$ cat config.mk
export PLATFORM = ihp-sg13g2
export DESIGN_NAME = porta_latch_ctrl
export DESIGN_NICKNAME = d
export VERILOG_FILES = /design/src/rtl/porta_pkg.sv /design/src/rtl/porta_sync2.sv /design/src/rtl/porta_latch_ctrl.sv
export SDC_FILE = /design/constraint.sdc
export NUM_CORES = 1
export LEC_CHECK = 0
export BUFFER_PORTS_ARGS = -buffer_cell sg13g2_buf_1
export CORE_MARGIN = 30
export CORE_UTILIZATION = 48
export DETAILED_ROUTE_END_ITERATION = 8
export PLACE_DENSITY = 0.81
export SLEW_MARGIN = 15
export SYNTH_ARGS = -nofsm -noshare
export SYNTH_HDL_FRONTEND = slang
export SYNTH_SLANG_ARGS = --single-unit
$ cat constraint.sdc
create_clock -name clk -period 1.8 [get_ports clk]
set_input_delay 0.54 -clock clk [delete_from_list [all_inputs] [get_ports clk]]
set_output_delay 0.54 -clock clk [all_outputs]
set_load 0.01 [all_outputs]
$ cat src/rtl/porta_pkg.sv
// Shared constants and types for the PIC16F84 PORTA/TRISA register block.
package porta_pkg;

    localparam int              RA_W       = 5;
    localparam logic [7:0]      PORTA_ADDR = 8'h05;
    localparam logic [7:0]      TRISA_ADDR = 8'h85;
    localparam logic [RA_W-1:0] TRIS_RST   = 5'h1F;

    typedef logic [RA_W-1:0] ra_t;

    // Widen an RA-sized value onto the 8-bit core data bus.
    function automatic logic [7:0] ra_to_bus(input ra_t v);
        return {3'b000, v};
    endfunction

endpackage

$ cat src/rtl/porta_sync2.sv
// Parameterised-width two-flop synchroniser with asynchronous reset to zero.
module porta_sync2 #(
    parameter int W = 1
) (
    input  logic         clk,
    input  logic         rst,
    input  logic [W-1:0] d,
    output logic [W-1:0] q
);

    logic [W-1:0] meta_r;
    logic [W-1:0] sync_r;

    // Two-stage capture of the asynchronous inputs.
    always_ff @(posedge clk or posedge rst) begin
        if (rst) begin
            meta_r <= {W{1'b0}};
            sync_r <= {W{1'b0}};
        end else begin
            meta_r <= d;
            sync_r <= meta_r;
        end
    end

    assign q = sync_r;

endmodule

$ cat src/rtl/porta_latch_ctrl.sv
// PORTA output latch, TRISA direction register and RA pin readback for the PIC16F84 core.
// Define PORTA_T0CKI_EN to build the RA4/T0CKI edge-tick generator for TMR0.
module porta_latch_ctrl
    import porta_pkg::*;
(
    input  logic        clk,
    input  logic        rst,
    input  logic [7:0]  addr,
    input  logic        wr_en,
    input  logic [7:0]  wr_data,
    input  logic        rd_en,
    output logic [7:0]  rd_data,
    output logic        rd_valid,
    input  logic [4:0]  pin_in,
    output logic [4:0]  data_out,
    output logic [4:0]  tris_out,
    input  logic        t0se,
    output logic        t0cki_tick
);

    ra_t        latch_r;
    ra_t        tris_r;
    ra_t        pin_sync_s;
    logic [7:0] rd_data_r;
    logic       rd_valid_r;
    logic [7:0] rd_mux_s;
    logic [2:0] unused_wr_hi_s;

    assign unused_wr_hi_s = wr_data[7:RA_W];

    porta_sync2 #(
        .W (RA_W)
    ) u_sync (
        .clk (clk),
        .rst (rst),
        .d   (pin_in),
        .q   (pin_sync_s)
    );

    // PORTA reads the synchronised pins rather than the latch, so core read-modify-write acts on pin levels.
    always_comb begin
        rd_mux_s = 8'h00;
        case (addr)
            PORTA_ADDR: rd_mux_s = ra_to_bus(pin_sync_s);
            TRISA_ADDR: rd_mux_s = ra_to_bus(tris_r);
            default:    rd_mux_s = 8'h00;
        endcase
    end

    // Register-file writes and registered read port; a same-cycle read sees the pre-write value.
    always_ff @(posedge clk or posedge rst) begin
        if (rst) begin
            latch_r    <= 5'h00;
            tris_r     <= TRIS_RST;
            rd_data_r  <= 8'h00;
            rd_valid_r <= 1'b0;
        end else begin
            if (wr_en && (addr == PORTA_ADDR)) begin
                latch_r <= wr_data[RA_W-1:0];
            end
            if (wr_en && (addr == TRISA_ADDR)) begin
                tris_r <= wr_data[RA_W-1:0];
            end
            if (rd_en) begin
                rd_data_r <= rd_mux_s;
            end
            rd_valid_r <= rd_en;
        end
    end

    assign rd_data  = rd_data_r;
    assign rd_valid = rd_valid_r;
    assign tris_out = tris_r;
    assign data_out = latch_r & ~tris_r;

`ifdef PORTA_T0CKI_EN
    logic ra4_prev_r;
    logic tick_r;
    logic edge_s;

    // Selected-edge detect on the synchronised RA4, independent of its direction bit.
    always_comb begin
        if (t0se) begin
            edge_s = ~pin_sync_s[4] & ra4_prev_r;
        end else begin
            edge_s = pin_sync_s[4] & ~ra4_prev_r;
        end
    end

    // Previous-RA4 history and registered tick.
    always_ff @(posedge clk or posedge rst) begin
        if (rst) begin
            ra4_prev_r <= 1'b0;
            tick_r     <= 1'b0;
        end else begin
            ra4_prev_r <= pin_sync_s[4];
            tick_r     <= edge_s;
        end
    end

    assign t0cki_tick = tick_r;
`else
    logic unused_t0se_s;

    assign unused_t0se_s = t0se;
    assign t0cki_tick    = 1'b0;
`endif

endmodule

==> flow_summary.json, run 1 <==
{
  "fin_ws_ns": 0.508,
  "p_seq_frac": 0.785,
  "crit_path_end_kind": "flip-flop",
  "finalNonFillerCells": 134,
  "drv_fanout": 0,
  "die_y_um": 124,
  "firstDrtPassIters": 2,
  "critPathRequiredTime_ns": 1.88,
  "via_per_inst": 5.04,
  "vias": 676,
  "setup_viol": 0,
  "ys_types": 16,
  "n_tap_cell": 0,
  "cp.arrival_ns": 1.37,
  "layout-drive-gt1-share": 0.0672,
  "p_int_mw": 0.875,
  "tns_ns": 0,
  "drtIter0Drc": 29,
  "synth.top_cell.area_share": 0.655,
  "synth_seq_cells": 26,
  "slew_headroom": 0.924,
  "num_rows": 16,
  "grt_max_degree": 9,
  "io_pins": 46,
  "tightest_slew_ns": 0.189,
  "cap_violations": 0,
  "cp_max_fo": 5,
  "dieWidth_um": 124,
  "grt_pass1_vias": 771,
  "hold_viol": 0,
  "gp_congestion": 0.573,
  "drv_slew": 0,
  "core_mm2": 0.00383,
  "wl_per_cell_um": 27.7,
  "p_switching_mw": 0.141,
  "holdCritPathClass": "flip-flop to flip-flop",
  "cts-root-buf": "buf_2",
  "ctsHtreeMaxLevel": 2,
  "initial_core_util": 0.507,
  "clk_pin_slew_ns": 0.07,
  "dpl.hpwl_mm": 3.23,
  "antenna_found_initial": 0,
  "skew_ns": 0.00622,
  "status": "completed",
  "cts.sinks": 26,
  "syn_area_per_cell_um2": 22.1,
  "vdd_drop_max_mv": 1.99,
  "cts_buffers": 5,
  "hold-worst-slack_ns": 0.204,
  "hold_buffers": 0,
  "power_density_mw_per_mm2": 451,
  "yosysTopAreaCell": "dfrbpq_1",
  "area_growth_pct": 16.0,
  "dieArea_mm2": 0.0153,
  "grt_use_total": 0.0343,
  "drt_wl_total_mm": 3.71,
  "combPwrFrac": 0.051,
  "fmax_mhz": 774,
  "worst_setup_path_start_kind": "input port",
  "syn_area_mm2": 0.00194,
  "antenna_cells": 0,
  "fin_crit_ns": 1.29,
  "clkLatencyLatePin_ns": 0.19,
  "yosys-top-cells-area": "dfrbpq_1 66%, mux2_1 13%, inv_1 4.8%",
  "ys_seq_area_frac": 0.655,
  "dpl_worst_slack_ns": 0.281,
  "p_leak_nw": 107,
  "dp_cells": 127,
  "synth_cells": 88,
  "clockBufferDepth": 2,
  "drc_errors": 0,
  "tritoncts": "built",
  "drtAntennaViolNets": 0,
  "cts_setup_buffers": 0,
  "final_nets": 160,
  "critical_path_class": "input port to flip-flop",
  "sw_frac_of_total": 0.139,
  "fin_crit_sh": 0.718,
  "grt_overflow": 0,
  "io_buffers": 37,
  "total_power_mw": 1.02,
  "grt_pass1_wl_mm": 5.52,
  "clockPowerShare": 0.164,
  "rsz0062_at_grt": "false",
  "cts_resized": 0,
  "ys_warn_count": 1
}
worst paths after layout:
path	start	end	slack, ns	cells after the start
worst max-delay path	addr[4]	latch_r[0]	0.51	5
worst min register to register	u_sync.meta_r[1]	u_sync.q[1]	0.20	0
max in group asynchronous	rst	tris_out[2]	0.77	4
worst min-delay path	u_sync.meta_r[1]	u_sync.q[1]	0.20	0
min in group asynchronous	rst	u_sync.meta_r[4]	0.64	2
worst max register to register	tris_out[3]	rd_data[3]	1.17	4
placed cells by master (no fill, tap or decap):
| master | count |
|---|---|
| o21ai_1 | 5 |
| buf_2 | 7 |
| nor2_1 | 1 |
| nor4_2 | 1 |
| nand2b_1 | 1 |
| or2_1 | 1 |
| inv_1 | 19 |
| mux2_1 | 14 |
| and2_1 | 5 |
| a21oi_1 | 1 |
| and3_1 | 2 |
| nand3_1 | 5 |
| dfrbpq_1 | 26 |
| buf_1 | 41 |
| tielo | 4 |
| nand2b_2 | 1 |
state kept, by name, summed over array words and instances (netlist names):
| signal | flops |
|---|---|
| latch_r | 5 |
| rd_data | 5 |
| rd_valid | 1 |
| tris_out | 5 |
| u_sync.meta_r | 5 |
| u_sync.q | 5 |
cells by family after synthesis:
family | count (synthesis) | share of synthesized area
AND/OR/NAND/NOR | 17 | 0.0915
other | 1 | 0.00373
flip-flops | 26 | 0.655
AO/OA/AOI/OAI | 6 | 0.0280
multiplexers | 14 | 0.131
buffers and inverters | 24 | 0.0906
cell usage after synthesis:
cell      instances
a21oi_1           1
and2_1            5
and3_1            2
buf_1             5
buf_8             2
dfrbpq_1         26
inv_1            17
mux2_1           14
nand2b_1          1
nand2b_2          1
nand3_1           5
nor2_1            1
nor4_2            1
o21ai_1           5
or2_1             1
tielo             1
power by group through the flow:
stage	Sequential, mW	Clock, mW	Combinational [mW]
after floorplan	0.811	0	0.0293
after global placement	0.812	0	0.0483
after detailed placement	0.813	0	0.0516
after CTS	0.798	0.174	0.0517
after global routing	0.797	0.196	0.0571
final	0.798	0.167	0.0513
stage by stage:
stage / util / cell area, µm²
finish: 0.588 / 2250
global route: 0.588 / 2250
CTS: 0.588 / 2250
detailed placement: 0.573 / 2200
global placement: 0.573 / 2200
floorplan: - / 1970
critical path: stages:
cell and delay [ns]:
buf_1 0.05, or2_1 0.11, nor4_2 0.19, and3_1 0.27, mux2_1 0.20
routing by layer:
layer	vias to the layer above	global-route usage	wire [µm]
Metal1	385	-	-
Metal2	285	0.0752	1820
Metal3	6	0.0630	1870
Metal4	0	0	19
Metal5	-	0	0
area by class of cell:
| type | count | area [µm²] |
|---|---|---|
| timing repair buffer | 43 | 316 |
| tie | 4 | 29.0 |
| inverter | 17 | 92.5 |
| clock inverter | 2 | 10.9 |
| fill | 214 | 1580 |
| clock buffer | 5 | 45.4 |
| sequential | 26 | 1270 |
| multi-input combinational | 37 | 486 |
(Power assumes the default switching activity.)
==> run 2: changes to the inputs <==
- clock period: 1.8 -> 1.3 ns (I/O delays scaled with it)
==> run 2 against run 1 <==
Net effect: final cell count stayed put; register-to-register slack got worse by 0.50 ns; non-clock buffer count stayed put; die area unchanged; critical path depth is the same; clock skew fell by 0.00074 ns; hold slack about the same; sequential share of layout area increased by 0.091 points; power is 39% higher; critical path type unchanged.
==> flow_summary.json, run 2 (same netlist as run 1, synthesis figures left out) <==
{
  "fin_ws_ns": 0.167,
  "crit_path_end_kind": "flip-flop",
  "vdd_drop_max_mv": 2.88,
  "initial_core_util": 0.507,
  "hold_depth": 0,
  "dpl.hpwl_mm": 3.20,
  "io_pins": 46,
  "worst_setup_path_start_kind": "input port",
  "status": "completed",
  "slew_headroom": 0.912,
  "rsz0062_at_grt": "false",
  "total_power_mw": 1.41,
  "fin_crit_ns": 1.13,
  "wl_metal3_mm": 1.86,
  "num-fill-cells": 214,
  "mostFrequentLayoutCell": "buf_1",
  "skew_ns": 0.00547,
  "num_rows": 16,
  "critical_path_class": "input port to flip-flop",
  "drv_slew": 0,
  "wl_per_cell_um": 27.1,
  "stdcell_area_mm2": 0.00225,
  "area_growth_pct": 15.8,
  "cts_setup_buffers": 0,
  "place_area_mm2": 0.00219,
  "grt_max_degree": 9,
  "p_leak_nw": 106,
  "tns_ns": 0,
  "vias": 665,
  "cp_max_fo": 5,
  "drtIter0Drc": 33,
  "tritoncts": "built",
  "antenna_found_initial": 0,
  "gp_congestion": 0.570,
  "cp.arrival_ns": 1.22,
  "grt_overflow": 0,
  "tightest_slew_ns": 0.219,
  "drtAntennaViolNets": 0,
  "clkLatencyLatePin_ns": 0.20,
  "via_per_inst": 4.96,
  "hold_buffers": 0,
  "core_mm2": 0.00383,
  "antenna_cells": 0,
  "grt_pass1_wl_mm": 5.39,
  "holdCritPathClass": "flip-flop to flip-flop",
  "die_y_um": 124,
  "dp_cells": 127,
  "fmax_mhz": 883,
  "cts_buffers": 5,
  "firstDrtPassIters": 2,
  "power_density_mw_per_mm2": 626,
  "setup_viol": 0,
  "io_buffers": 37,
  "wl_metal4_um": 15,
  "cts.sinks": 26,
  "cap_violations": 0,
  "dieArea_mm2": 0.0153,
  "finalNonFillerCells": 134,
  "drc_errors": 0,
  "cts-root-buf": "buf_2",
  "clk_pin_slew_ns": 0.07,
  "dr.max_layer_used": "Metal4",
  "drv_fanout": 0,
  "layout-drive-gt1-share": 0.0522,
  "n_tap_cell": 0,
  "grt_pass1_vias": 725,
  "dpl_worst_slack_ns": -0.0537,
  "grt_use_total": 0.0339,
  "reg2reg_depth": 4,
  "critPathRequiredTime_ns": 1.39,
  "drt_wl_total_mm": 3.63,
  "clockBufferDepth": 2,
  "dieWidth_um": 124,
  "fin_crit_sh": 0.872,
  "cts_resized": 0,
  "hold_viol": 0,
  "wl_metal2_mm": 1.75,
  "final_cell_mix": "43 x buf_1, 26 x dfrbpq_1, 19 x inv_1",
  "ctsHtreeMaxLevel": 2,
  "final_nets": 160
}
## run 2: cell count changes in the layout (fill, tap and decap cells not counted)
cell	previous run	this run
buf_1	41	43
buf_2	7	5
## run 2: per-layer routing
metal	vias to the layer above	track usage
Metal1	386	-
Metal2	275	0.0714
Metal3	4	0.0646
Metal4	0	0
Metal5	-	0
## run 2: worst max-delay path: stages
cell and delay (ns):
buf_1 0.05, or2_1 0.12, nor4_2 0.19, and3_1 0.27, mux2_1 0.20
## run 2: report_power, final
| part | switching [mW] | internal [mW] |
|---|---|---|
| combinational | 0.0372 | 0.0317 |
| sequential | 0.00826 | 1.10 |
| clock | 0.153 | 0.0819 |
| total | 0.198 | 1.21 |
## run 2: worst paths after layout
path,startpoint,end,slack (ns)
max reg2reg,tris_out[3],rd_data[3],0.67
min,u_sync.meta_r[1],u_sync.q[1],0.20
max in group asynchronous,rst,tris_out[2],0.54
min reg2reg,u_sync.meta_r[1],u_sync.q[1],0.20
min in group asynchronous,rst,u_sync.meta_r[0],0.46
max,addr[4],latch_r[0],0.17
## run 2: area by class of cell
class | count | area, µm² | area share
Clock buffer | 5 | 45.4 | 0.0202
Clock inverter | 2 | 10.9 | 0.00484
Inverter | 17 | 92.5 | 0.0411
Multi-Input combinational cell | 37 | 486 | 0.216
Sequential cell | 26 | 1270 | 0.566
Tie cell | 4 | 29.0 | 0.0129
Timing Repair Buffer | 43 | 312 | 0.139
## run 2: through the flow
stage | hold WS (ns) | util
floorplan | 0.184 | -
global placement | 0.184 | 0.572
detailed placement | 0.184 | 0.572
CTS | 0.203 | 0.587
global route | 0.212 | 0.587
finish | 0.204 | 0.587
==> run 3: changes to the inputs <==
- CORE_UTILIZATION: 48 -> 50
- CTS_BUF_LIST: not set -> sg13g2_buf_4
- PLACE_DENSITY: 0.81 -> 0.84
==> run 3 against run 2 <==
Net effect: die area is 2.1% lower; count of clock-buffer cells in the layout stayed put; sequential power hardly changed; final area is 1.5% higher; via count is 0.45% lower; register-to-register slack hardly changed.
==> flow_summary.json, run 3 (same netlist as run 1, synthesis figures left out) <==
{
  "status": "completed",
  "cap_violations": 0,
  "final_nets": 161,
  "core_mm2": 0.00374,
  "place_area_mm2": 0.00220,
  "cts_buffers": 5,
  "rsz0062_at_grt": "false",
  "combPwrFrac": 0.046,
  "clkLatencyLatePin_ns": 0.19,
  "fin_crit_sh": 0.880,
  "cts-root-buf": "buf_4",
  "total_power_mw": 1.49,
  "drtAntennaViolNets": 0,
  "gp_congestion": 0.523,
  "drtIter0Drc": 28,
  "tns_ns": 0,
  "via_per_inst": 4.90,
  "clockBufferDepth": 2,
  "n_tap_cell": 0,
  "cp_max_fo": 5,
  "io_pins": 46,
  "critPathRequiredTime_ns": 1.38,
  "dieArea_mm2": 0.0150,
  "p_seq_frac": 0.747,
  "area_growth_pct": 17.6,
  "clk_pin_slew_ns": 0.04,
  "hold_viol": 0,
  "dpl.hpwl_mm": 3.10,
  "vdd_drop_max_mv": 2.32,
  "antenna_found_initial": 0,
  "antenna_cells": 0,
  "fmax_mhz": 874,
  "grt_max_degree": 9,
  "mostFrequentLayoutCell": "buf_1",
  "power_density_mw_per_mm2": 652,
  "wl_per_cell_um": 26.5,
  "io_buffers": 37,
  "setup_viol": 0,
  "p_leak_nw": 103,
  "holdCritPathClass": "flip-flop to flip-flop",
  "skew_ns": 0.00145,
  "dieWidth_um": 122,
  "initial_core_util": 0.519,
  "wl_metal4_um": 25,
  "cts_resized": 0,
  "ctsHtreeMaxLevel": 2,
  "crit_path_end_kind": "flip-flop",
  "hold_buffers": 0,
  "cp.arrival_ns": 1.22,
  "stdcell_area_mm2": 0.00228,
  "wl_metal3_mm": 1.48,
  "wl_metal2_mm": 2.08,
  "drv_slew": 0,
  "final_cell_mix": "44 x buf_1, 26 x dfrbpq_1, 19 x inv_1",
  "firstDrtPassIters": 2,
  "clockPowerShare": 0.207,
  "drt_wl_total_mm": 3.58,
  "vias": 662,
  "slew_headroom": 0.906,
  "p_switching_mw": 0.206,
  "worst_setup_path_start_kind": "input port",
  "cts_setup_buffers": 0,
  "sw_frac_of_total": 0.139,
  "p_int_mw": 1.28,
  "grt_overflow": 0,
  "drc_errors": 0,
  "tightest_slew_ns": 0.235,
  "drv_fanout": 0,
  "grt_use_total": 0.0354,
  "num_rows": 16,
  "grt_pass1_vias": 742,
  "die_y_um": 122,
  "layout-drive-gt1-share": 0.0519,
  "grt_pass1_wl_mm": 5.28,
  "tritoncts": "built",
  "cts.sinks": 26,
  "critical_path_class": "input port to flip-flop",
  "fin_crit_ns": 1.14
}
## run 3: power by group through the flow
stage / Sequential, mW / Clock, mW / Combinational (mW)
floorplan: 1.12 / 0 / 0.0405
global placement: 1.12 / 0 / 0.0666
detailed placement: 1.13 / 0 / 0.0698
CTS: 1.11 / 0.314 / 0.0699
global route: 1.11 / 0.347 / 0.0775
finish: 1.11 / 0.308 / 0.0692
## run 3: final cells by class
type | instances | area [µm²]
Fill cell | 185 | 1460
Sequential cell | 26 | 1270
Multi-Input combinational cell | 37 | 486
Timing Repair Buffer | 44 | 319
Inverter | 17 | 92.5
Clock buffer | 5 | 72.6
Tie cell | 4 | 29.0
Clock inverter | 2 | 10.9
## run 3: path summary, 6_finish.rpt
| kind | slack [ns] | from | cells past startpoint | endpoint |
|---|---|---|---|---|
| setup / recovery | 0.16 | addr[4] | 5 | tris_out[1] |
| hold / removal | 0.20 | u_sync.meta_r[0] | 0 | u_sync.q[0] |
| setup reg to reg | 0.68 | tris_out[2] | 4 | rd_data[2] |
| hold reg to reg | 0.20 | u_sync.meta_r[0] | 0 | u_sync.q[0] |
| max in group asynchronous | 0.53 | rst | 3 | tris_out[0] |
| min in group asynchronous | 0.46 | rst | 2 | u_sync.meta_r[1] |
## run 3: worst max-delay path: stages
cell	delay [ns]
buf_1	0.05
or2_1	0.11
nor4_2	0.19
and3_1	0.27
mux2_1	0.20
## run 3: per-stage QoR
| stage | instances | utilization | hold slack [ns] | setup WS [ns] |
|---|---|---|---|---|
| floorplan | 91 | - | 0.184 | 0.0388 |
| global placement | 128 | 0.588 | 0.184 | -0.0294 |
| detailed placement | 128 | 0.588 | 0.186 | -0.0438 |
| CTS | 135 | 0.610 | 0.198 | 0.161 |
| global route | 135 | 0.610 | 0.202 | 0.124 |
| finish | 135 | 0.610 | 0.197 | 0.156 |
## run 3: routing by layer
layer	vias up	part of all wire	global-route usage
Metal1	386	-	-
Metal2	272	0.58	0.0963
Metal3	4	0.41	0.0508
Metal4	0	0.0070	0
Metal5	-	0	0
